**config.mk**
```make
export PLATFORM = ihp-sg13g2
export DESIGN_NAME = frame_sync_s2p
export DESIGN_NICKNAME = d
export VERILOG_FILES = /design/src/rtl/qpsk_pkg.sv /design/src/rtl/sync_word_det.sv /design/src/rtl/frame_sync_s2p.sv
export SDC_FILE = /design/constraint.sdc
export NUM_CORES = 1
export LEC_CHECK = 0
export BUFFER_PORTS_ARGS = -buffer_cell sg13g2_buf_2
export CAP_MARGIN = 0
export CORE_UTILIZATION = 45
export CTS_CLUSTER_DIAMETER = 30
export DETAILED_ROUTE_END_ITERATION = 12
export PLACE_DENSITY = 0.76
export SYNTH_ARGS = -nofsm -noshare
export SYNTH_HDL_FRONTEND = slang
export SYNTH_SLANG_ARGS = --single-unit
```
**constraint.sdc**
```tcl
create_clock -name clk -period 2.5 [get_ports clk]
set_input_delay 0.125 -clock clk [delete_from_list [all_inputs] [get_ports clk]]
set_output_delay 0.125 -clock clk [all_outputs]
set_load 0.02 [all_outputs]
```
**src/rtl/qpsk_pkg.sv**
```systemverilog
// Shared types and constants for the QPSK receive chain: frame-sync FSM
// state encoding, default sync word and a shift-in helper.
package qpsk_pkg;

    localparam int SYNC_W = 16;
    localparam logic [SYNC_W-1:0] SYNC_WORD_DEFAULT = 16'hEB90;

    typedef enum logic {
        ST_HUNT    = 1'b0,
        ST_PAYLOAD = 1'b1
    } fs_state_e;

    function automatic logic [SYNC_W-1:0] shift_in(input logic [SYNC_W-1:0] sr,
                                                   input logic              b);
        return {sr[SYNC_W-2:0], b};
    endfunction

endpackage

```
**src/rtl/sync_word_det.sv**
```systemverilog
// Combinational header compare of a 16-bit bit window against the sync word
// and against its bitwise inverse (180 degree carrier ambiguity).
module sync_word_det
    import qpsk_pkg::*;
#(
    parameter logic [SYNC_W-1:0] SYNC_WORD = SYNC_WORD_DEFAULT
) (
    input  logic [SYNC_W-1:0] window,
    output logic              match,
    output logic              match_inv
);

    assign match     = (window == SYNC_WORD);
    assign match_inv = (window == ~SYNC_WORD);

endmodule

```
**src/rtl/frame_sync_s2p.sv**
```systemverilog
// Frame synchroniser and serial-to-parallel converter: hunts for the sync word,
// then emits PAYLOAD_BYTES bytes. Define FRAME_SYNC_PHASE_AMBIG_EN to also lock on ~SYNC_WORD.
module frame_sync_s2p
    import qpsk_pkg::*;
#(
    parameter logic [15:0] SYNC_WORD     = SYNC_WORD_DEFAULT,
    parameter int unsigned PAYLOAD_BYTES = 8,
    parameter int unsigned TIMEOUT       = 1024
) (
    input  logic       clk,
    input  logic       rst_n,
    input  logic       ser_i,
    input  logic       bit_vld_i,
    output logic [7:0] byte_o,
    output logic       byte_vld_o,
    output logic       frame_start_o,
    output logic       frame_end_o,
    output logic       locked_o,
    output logic       polarity_o
);

    localparam logic [7:0]  LAST_BYTE = 8'(PAYLOAD_BYTES - 1);
    localparam logic [15:0] WD_LAST   = 16'(TIMEOUT - 1);

    fs_state_e   state_q, state_d;
    logic [15:0] hunt_q;
    logic [7:0]  byte_sr_q;
    logic [2:0]  bit_cnt_q;
    logic [7:0]  byte_cnt_q;
    logic [15:0] wd_q;
    logic        pol_q;

    logic [15:0] hunt_win;
    logic        det_match, det_match_inv, hit_inv;
    logic        payload_bit;
    logic [7:0]  byte_next;
    logic        lock_hit, lock_inv, byte_done, frame_done, timeout;

    assign hunt_win    = shift_in(hunt_q, ser_i);
    assign payload_bit = ser_i ^ pol_q;
    assign byte_next   = {byte_sr_q[6:0], payload_bit};

    sync_word_det #(
        .SYNC_WORD (SYNC_WORD)
    ) u_det (
        .window    (hunt_win),
        .match     (det_match),
        .match_inv (det_match_inv)
    );

`ifdef FRAME_SYNC_PHASE_AMBIG_EN
    assign hit_inv = det_match_inv;
`else
    logic unused_match_inv;
    assign unused_match_inv = det_match_inv;
    assign hit_inv          = 1'b0;
`endif

    // NOTE: every signal driven here gets a default first so no latch is inferred.
    always_comb begin
        state_d    = state_q;
        lock_hit   = 1'b0;
        lock_inv   = 1'b0;
        byte_done  = 1'b0;
        frame_done = 1'b0;
        timeout    = 1'b0;
        case (state_q)
            ST_HUNT: begin
                if (bit_vld_i && (det_match || hit_inv)) begin
                    state_d  = ST_PAYLOAD;
                    lock_hit = 1'b1;
                    lock_inv = !det_match;  // true match wins over inverted
                end
            end
            ST_PAYLOAD: begin
                if (bit_vld_i) begin
                    if (bit_cnt_q == 3'd7) begin
                        byte_done = 1'b1;
                        if (byte_cnt_q == LAST_BYTE) begin
                            frame_done = 1'b1;
                            state_d    = ST_HUNT;
                        end
                    end
                end else if (wd_q == WD_LAST) begin
                    timeout = 1'b1;
                    state_d = ST_HUNT;
                end
            end
            default: state_d = ST_HUNT;
        endcase
    end

    // NOTE: sequential state uses non-blocking assignments only; every flop,
    // including the shift registers, has an async reset value.
    always_ff @(posedge clk or negedge rst_n) begin
        if (!rst_n) begin
            state_q <= ST_HUNT;
        end else begin
            state_q <= state_d;
        end
    end

    always_ff @(posedge clk or negedge rst_n) begin
        if (!rst_n) begin
            hunt_q        <= '0;
            byte_sr_q     <= '0;
            bit_cnt_q     <= '0;
            byte_cnt_q    <= '0;
            wd_q          <= '0;
            byte_o        <= '0;
            byte_vld_o    <= 1'b0;
            frame_start_o <= 1'b0;
            frame_end_o   <= 1'b0;
        end else begin
            byte_vld_o    <= 1'b0;
            frame_start_o <= 1'b0;
            frame_end_o   <= 1'b0;
            if (state_q == ST_HUNT) begin
                if (bit_vld_i) begin
                    hunt_q <= hunt_win;
                end
                if (lock_hit) begin
                    frame_start_o <= 1'b1;
                    byte_sr_q     <= '0;
                    bit_cnt_q     <= '0;
                    byte_cnt_q    <= '0;
                    wd_q          <= '0;
                end
            end else if (bit_vld_i) begin
                wd_q      <= '0;
                byte_sr_q <= byte_next;
                bit_cnt_q <= bit_cnt_q + 3'd1;
                if (byte_done) begin
                    byte_o     <= byte_next;
                    byte_vld_o <= 1'b1;
                    byte_cnt_q <= byte_cnt_q + 8'd1;
                end
                if (frame_done) begin
                    frame_end_o <= 1'b1;
                    hunt_q      <= '0;
                    byte_sr_q   <= '0;
                    bit_cnt_q   <= '0;
                    byte_cnt_q  <= '0;
                end
            end else if (timeout) begin
                // partial byte is dropped silently
                hunt_q     <= '0;
                byte_sr_q  <= '0;
                bit_cnt_q  <= '0;
                byte_cnt_q <= '0;
                wd_q       <= '0;
            end else begin
                wd_q <= wd_q + 16'd1;
            end
        end
    end

`ifdef FRAME_SYNC_PHASE_AMBIG_EN
    always_ff @(posedge clk or negedge rst_n) begin
        if (!rst_n) begin
            pol_q <= 1'b0;
        end else if (lock_hit) begin
            pol_q <= lock_inv;
        end
    end
`else
    assign pol_q = 1'b0;
`endif

    assign locked_o   = (state_q == ST_PAYLOAD);
    assign polarity_o = pol_q;

endmodule

```
After elaboration in Yosys (flattened, before gate mapping). Cells that the tools add are included.

Bits in registers: 61. Logic and storage cells: 77.

Add/sub/neg operators: 3. Equal/unequal tests: 7. Mux-type cells: 48. Bitwise operators: 1. Reduce and logical (&&, ||, !) cells: 8.

Operators with widths (count): 2-to-1 mux 15 bit (5); 2-to-1 mux 16 bit (4); 2-to-1 mux 8 bit (6); 2-to-1 mux 1 bit (24); 2-to-1 mux 7 bit (3); adder 16 x 1 -> 16 bit (second input constant) (1); equality test 16 x 10 -> 1 bit (second input constant) (1); equality test 16 bit (second input constant) (1); 2-to-1 mux 3 bit (5); AND reduction 3 bit (3); adder 8 x 1 -> 8 bit (second input constant) (1); equality test 8 x 3 -> 1 bit (second input constant) (1); != test 3 x 2 -> 1 bit (second input constant) (2); nonzero test 2 bit (3); != test 4 x 2 -> 1 bit (second input constant) (1); adder 3 x 1 -> 3 bit (second input constant) (1); equality test 3 bit (second input constant) (1); one-hot mux 1 bit (2 select lines) (1); AND reduction 2 bit (1); logical AND 1 bit (1); inverter 1 bit (1).

Logic depth before layout (Yosys ltp). Gate-level depths: netlist of the first run.

Word-level depth: 8. Gate-level depth with buffers: 9.

Hierarchy. A second synthesis of the first run with hierarchy kept.

Cell total of the unflattened synthesis: 303. Area total of the unflattened synthesis: 5345.2 µm².

By module, submodules not included: frame_sync_s2p (instances 1, cells an instance 289, area an instance 5200.0 µm², sequential area each 2988.3 µm²); sync_word_det (instances 1, cells an instance 14, area an instance 145.2 µm², sequential area each 0.0 µm²).

Worst setup path before layout of the first run. OpenSTA, ideal clock, no wires.

Kind: flip-flop to flip-flop. Start point: register wd_q[0]. End point: register wd_q[15]. Data arrival time: 1.072 ns. Data required time: 2.371 ns. Slack: 1.298 ns. Stages on the path, launching flop included: 7. Path through: dfrbpq_1 -> and4_2 -> nand4_1 -> nor3_2 -> nand2_2 -> xor2_1 -> o21ai_1.

Cells in the longest elaborated chain, start to end: 7. Elaborated cells between the ends (all ways): 8. Classes of those cells: add/sub (1); eq/ne (1); mux (6).

RTL lines: from (decl) (RTL line frame_sync_s2p.sv:30) `logic [15:0] wd_q;`; from (signal assigned) (RTL line frame_sync_s2p.sv:153) `wd_q <= wd_q + 16'd1;`; branches (longest 4 deep; another with adder 16 x 1 -> 16 bit); 2-to-1 mux 16 bit * (RTL line frame_sync_s2p.sv:145) `end else if (timeout) begin`; 2-to-1 mux 16 bit * (RTL line frame_sync_s2p.sv:129) `end else if (bit_vld_i) begin`; 2-to-1 mux 16 bit * (RTL line frame_sync_s2p.sv:118) `if (state_q == ST_HUNT) begin`.

Every way passes the cells marked *. A chain may end at the register's enable or synchronous reset.

Final worst setup path of the first run.
Start point: register state_q (netlist: locked_o). End point: register hunt_q[4].

Cells in the longest elaborated chain, start to end: 3. Elaborated cells between the ends (all ways): 7. Classes of those cells: eq/ne (1); mux (3); reduce/logical (3).

RTL lines: from (decl) (RTL line frame_sync_s2p.sv:25) `fs_state_e state_q, state_d;`; from (signal assigned) (RTL line frame_sync_s2p.sv:99) `state_q <= state_d;`; 2-to-1 mux 1 bit (RTL line frame_sync_s2p.sv:67) `case (state_q)`; != test 3 x 2 -> 1 bit (no source line) or nonzero test 2 bit (tied branches); AND reduction 3 bit (no source line); to (signal assigned) (RTL line frame_sync_s2p.sv:120) `hunt_q <= hunt_win;`; to (decl) (RTL line frame_sync_s2p.sv:26) `logic [15:0] hunt_q;`.

Several ways; a longest one is shown, not always the timed one.

==> results of run 1 <==
worst max-delay path by stage:
stage          startpoint  depth (start not counted)         to  slack (ps)
2_1_floorplan     wd_q[0]                          6   wd_q[15]        1300
3_5_place_dp     locked_o                          8  hunt_q[5]         940
4_1_cts          locked_o                          8  hunt_q[4]         930
6_report         locked_o                          8  hunt_q[4]         900
5_1_grt          locked_o                          8  hunt_q[6]         800
3_3_place_gp     locked_o                          8  hunt_q[5]        1020
cell usage after synthesis (2+ instances only):
cell type  instances  share of area, %
dfrbpq_1          61                56
nand2_1           63               8.6
or3_1              2              0.48
nor4_1             3              0.61
mux2_1             5               1.7
and3_1             3              0.72
nor4_2             3               1.2
nor2_1            15               2.0
buf_2              4              0.68
a21o_1             7               1.7
nand2b_1           5              0.85
nor3_1             5              0.85
nor2b_1            3              0.51
buf_4              3              0.82
a21oi_1            9               1.5
xor2_1             5               1.4
o21ai_1           47               8.0
and4_1             2              0.55
and2_1             9               1.5
a22oi_1            2              0.41
xnor2_1            3              0.82
nand3_1           13               2.2
buf_1              6              0.82
or2_1              5              0.85
inv_1             18               1.8
nand4_1            7               1.4
where the power goes:
group          switching [W]  total (W)  internal [W]
clock network       0.000266   0.000751      0.000484
logic              0.0000357  0.0000598     0.0000241
registers          0.0000160    0.00137       0.00135
critical path, stage by stage, from the launching register on:
cell,delay [ps]
dfrbpq_1,220
inv_1,120
buf_1,190
nor4_1,100
o21ai_1,300
buf_1,230
buf_1,190
nand2_1,80
o21ai_1,40
layout make-up:
class	instances	area (um^2)
fillers	637	5568
repair buffers	37	304.8
inverters	18	97.98
clock inverters	3	16.33
multi-input cells	222	2107
clock buffers	17	391.9
tie cells	1	7.258
flip-flops and latches	61	2988
through the flow:
step | instance area (um^2) | worst slack, ps | power (W)
2_1_floorplan | 5323 | 1298 | 0.001416
3_3_place_gp | 5489 | 1021 | 0.001441
3_5_place_dp | 5489 | 936.1 | 0.001442
4_1_cts | 5913 | 931.6 | 0.002198
5_1_grt | 5913 | 801.8 | 0.002250
6_report | 5913 | 901.3 | 0.002181
kinds of logic after synthesis:
logic type | count (synthesis)
xor gates and xnor gates | 8
buffers and inverters | 31
muxes | 5
and+or+nand+nor | 143
other | 1
DFF | 61
AOI/OAI and AO/OA | 66
state kept, by name, indices dropped and copies added (netlist names):
name           count
bit_cnt_q          3
byte_cnt_q         8
byte_o             8
byte_sr_q          7
byte_vld_o         1
frame_end_o        1
frame_start_o      1
hunt_q            15
locked_o           1
wd_q              16
metal layers:
layer / vias up / part of all wire [%]
Metal2: 1005 / 52
Metal1: 1204 / -
Metal3: 47 / 45
Metal5: - / 0.013
Metal4: 2 / 2.4
==> qor.csv, run 1 <==
metric,value,unit
status,"complete, but fails checks",
failing checks,fanout limit,
first-pass GRT wire length,13.30,mm
fin crit period,1599,ps
Syn Area/Cell,16.90,um^2
cell count of the worst hold path,3,
Root Driver,buf_4,
R2R setup slack,900,ps
crit path max fanout,8,
fin nets,362,
RR Startpoint,locked_o,
final setup skew,7.112,ps
crit share post-route,63.95,%
Num CTS Buffers,17,
Hold Crit Start,ser_i,
sequential-to-total area share from yosys stat,56.14,%
DR DRC count,0,
final hold viol count,0,
mux contribution to synthesized area,1.704,%
arrival time worst endpoint,1800,ps
Yosys cell types,33,
htree depth,4,
cell count of the worst reg-to-reg path,8,
CP endpoint kind,register,
Yosys reg bits,61,
gpl congestion,0.4544,
final WL,7.975,mm
PortBufs,15,
VDD IR max,6.032,mV
leak pwr,379.7,nW
Hold WC Path Type,input port to register,
Compound-Gate Fraction of Synth Area,11.89,%
Placed Cells,338,
Metal3 usage in global routing,9.628,%
# setup viols final,0,
"commonest non-fill, non-tap cells in the layout","63 x nand2_1, 61 x dfrbpq_1, 47 x o21ai_1",
syn_nets,319,
Final Core Density,51.50,%
highest clock rate,625.5,MHz
Resized cells post-CTS,0,
largest net degree at the start of global routing,17,
worst slew pin tran,336.4,ps
maxcap violations,0,
Hold WS,50.90,ps
Initial Utilization,46.37,%
Die Height,143.8,um
TritonCTS clock tree,built,
drt first pass iters,4,
xor and xnor area share after synthesis,2.181,%
DRT Metal2 WL,4.154,mm
Post-Layout Cell Count,359,
CTS max path bufs,2,
Tap Cells,0,
remaining antenna violation count,0,
hold_buf cts,1,
via count,2258,
mapped cell area,5323,um^2
predominant post-synthesis flop cell,dfrbpq_1,
Syn. warnings,1,
main combinational cell family by area after synthesis,simple AND/OR/NAND/NOR gates,
CTS Sinks,61,
reg2reg end,hunt_q[4],
Worst-Skew Late Latency,330,ps
Die ar.,20670,um^2
Rows,28,
max-fanout violation count,1,
via-per-instance ratio,6.290,
gr usage total,5.774,%
vias in the first global route,2256,
diodes inserted,0,
clock slew at reported path FFs,30,ps
core area,11480,um^2
most common library cell in the layout ignoring fill and taps,nand2_1,
Slew HR,86.58,%
Wirelength per Cell,22.21,um
DP HPWL,5.859,mm
Metal2 Track Usage GR,13.82,%
Max Slew Vio Count,0,
Power per Cell Area,368.8,nW/um^2
post-synthesis simple-gate area fraction,23.79,%
crit path kind,register to register,
Worst Hold Path EP,byte_sr_q[0],
Synth Instances,315,
synthesis-to-layout area growth,11.08,%
Top Ports,17,
share of cells above drive strength 1,11.14,%
DR iter-0 viols,106,
Die W,143.8,um
unrepaired setup endpoints after global routing,no,
GR Overflow Total,0,
wire length on Metal4,194,um
routed wire length on Metal3,3.625,mm
setup TNS,0,ps
startpoint types,register,
initial antenna violation count,0,
grt peak-use layer,Metal2,
worst path required time,2700,ps
Metal4 usage,0.1131,%
postcts setup bufs,0,
(Power assumes the default switching activity.)
==> inputs of run 2 (changes only) <==
--- a/config.mk
+++ b/config.mk
@@ -10,7 +10,7 @@
 export CORE_UTILIZATION = 45
 export CTS_CLUSTER_DIAMETER = 30
 export DETAILED_ROUTE_END_ITERATION = 12
-export PLACE_DENSITY = 0.76
+export PLACE_DENSITY = 0.78
 export SYNTH_ARGS = -nofsm -noshare
 export SYNTH_HDL_FRONTEND = slang
 export SYNTH_SLANG_ARGS = --single-unit
==> constraint.sdc (replaced) <==
create_clock -name clk -period 1.4 [get_ports clk]
set_input_delay 0.07 -clock clk [delete_from_list [all_inputs] [get_ports clk]]
set_output_delay 0.07 -clock clk [all_outputs]
set_load 0.02 [all_outputs]
==> qor.csv, run 2 (same netlist as run 1, synthesis figures left out) <==
metric,value,unit,change
status,"complete, but fails checks",,
failing checks,fanout limit,,
core area,11480,um^2,unchanged
final hold viol count,0,,unchanged
DR iter-0 viols,126,,+19%
clock slew at reported path FFs,30,ps,about the same
worst path required time,1610,ps,-1090 ps
Initial Utilization,46.37,%,unchanged
"Design Area, Final",6133,um^2,+3.7%
diodes inserted,0,,unchanged
gr usage total,6.066,%,+0.29 points
GR Overflow Total,0,,unchanged
Die ar.,20670,um^2,unchanged
synthesis-to-layout area growth,15.20,%,
final setup skew,9.404,ps,+2.292 ps
crit share post-route,95.47,%,+32 points
Slew HR,87.44,%,+0.86 points
"commonest non-fill, non-tap cells in the layout","63 x nand2_1, 57 x dfrbpq_1, 47 x o21ai_1",,
TritonCTS clock tree,built,,
Metal3 usage in global routing,9.785,%,+0.16 points
via count,2337,,+3.5%
leak pwr,364.8,nW,-3.9%
worst slew pin tran,314.9,ps,-21.50 ps
largest registers,"wd_q: 16 flops, hunt_q: 15 flops",,
highest clock rate,748.2,MHz,+20%
cell count of the worst hold path,5,,+2
Max Slew Vio Count,0,,unchanged
htree depth,4,,unchanged
Biggest register,wd_q,,
vias in the first global route,2370,,+5.1%
unrepaired setup endpoints after global routing,yes,,
share of cells above drive strength 1,13.32,%,+2.2 points
maxcap violations,0,,unchanged
Worst-Skew Late Latency,340,ps,about the same
via-per-instance ratio,6.102,,-3.0%
fill count,646,,+1.4%
cell count of the worst reg-to-reg path,7,,-1
initial antenna violation count,0,,unchanged
largest net degree at the start of global routing,17,,unchanged
fin crit period,1337,ps,-262.2 ps
fin nets,386,,+6.6%
# setup viols final,0,,unchanged
Num CTS Buffers,17,,unchanged
max-fanout violation count,1,,unchanged
DP HPWL,6.351,mm,+8.4%
grt peak-use layer,Metal2,,
crit path kind,register to register,,
PortBufs,15,,unchanged
CP max-delay cell,dfrbpq_2,,
VDD IR max,6.972,mV,+16%
Top Ports,17,,unchanged
Die W,143.8,um,unchanged
drt first pass iters,4,,unchanged
remaining antenna violation count,0,,unchanged
first-pass GRT wire length,13.91,mm,+4.6%
Metal2 Track Usage GR,14.93,%,+1.1 points
CTS Sinks,61,,unchanged
Hold WS,190.1,ps,+139.2 ps
crit path max fanout,8,,unchanged
most common library cell in the layout ignoring fill and taps,nand2_1,,
Post-Place Cell Area,5605,um^2,+2.1%
CP Launch Point,wd_q[14],,
Tap Cells,0,,unchanged
Root Driver,buf_4,,
DR DRC count,0,,unchanged
arrival time worst endpoint,1550,ps,-250 ps
Die Height,143.8,um,unchanged
Largest register FFs,16,,unchanged
Metal4 usage,0.1357,%,+0.023 points
max incr delay on CP,200,ps,-100 ps
final WL,8.594,mm,+7.8%
Final WS setup,63.42,ps,-837.8 ps
CTS max path bufs,2,,unchanged
Wirelength per Cell,22.44,um,+1.0%
DP Worst Slack,38.31,ps,-897.8 ps
Power per Cell Area,639.8,nW/um^2,+73%
Rows,28,,unchanged
startpoint types,register,,
Hold Crit Start,bit_vld_i,,
CP endpoint kind,register,,
RR Startpoint,wd_q[14],,
gpl congestion,0.4636,,+2.0%
Hold WC Path Type,input port to register,,
critical path cell sequence,"nor4_2, nand4_1, or4_1, a22oi_1, buf_4, nor2b_1, o21ai_1",,
-- run 2: layout make-up --
class                   count  area (um^2)  area share [%]
flip-flops and latches     61         2996           48.85
clock buffers              17        391.9           6.391
clock inverters             3        16.33          0.2663
tie cells                   1        7.258          0.1183
repair buffers             61        517.1           8.432
multi-input cells         222         2107           34.35
inverters                  18        97.98           1.598
-- run 2: path summary, 6_finish.rpt --
check / to / slack [ps]
worst max-delay path: byte_cnt_q[4] / 60
worst min-delay path: wd_q[14] / 190
worst max register to register: byte_cnt_q[4] / 60
worst min register to register: byte_o[4] / 280
max in group asynchronous: wd_q[12] / 620
min in group asynchronous: byte_sr_q[5] / 330
-- run 2: where the power goes --
group | total (W) | switching [W] | internal [W]
clock | 0.00135 | 0.000487 | 0.000866
sequential | 0.00245 | 0.0000327 | 0.00242
combinational | 0.000119 | 0.0000697 | 0.0000497
total | 0.00392 | 0.000589 | 0.00333
-- run 2: layer usage --
| metal | up-vias | routed length, um |
|---|---|---|
| Metal4 | 0 | 136 |
| Metal3 | 31 | 3870 |
| Metal1 | 1251 | - |
| Metal2 | 1055 | 4587 |
| Metal5 | - | 0 |
-- run 2: timing repair --
item / 4_1_cts / 5_1_grt
endpoints found under the hold margin: 6 / 0
gates resized for setup: 0 / 6
setup buffers: 0 / 8
endpoints found under the setup margin: 0 / 31
hold buffers: 2 / 0
-- run 2: critical path: cells and delay by family (launching register included) --
| family | cells | cell delay [ps] |
|---|---|---|
| compound gates | 2 | 210 |
| buf+inv | 1 | 160 |
| flops | 1 | 200 |
| simple gates | 4 | 640 |
-- run 2: per-stage QoR --
stage | total power [W] | util (%) | std cells | TNS (ps)
2_1_floorplan | 0.002529 | - | 315 | 0
3_3_place_gp | 0.002575 | 48.81 | 353 | 0
5_1_grt | 0.004030 | 53.41 | 383 | -50.36
6_report | 0.003924 | 53.41 | 383 | 0
4_1_cts | 0.003940 | 52.65 | 375 | 0
3_5_place_dp | 0.002586 | 48.81 | 353 | 0
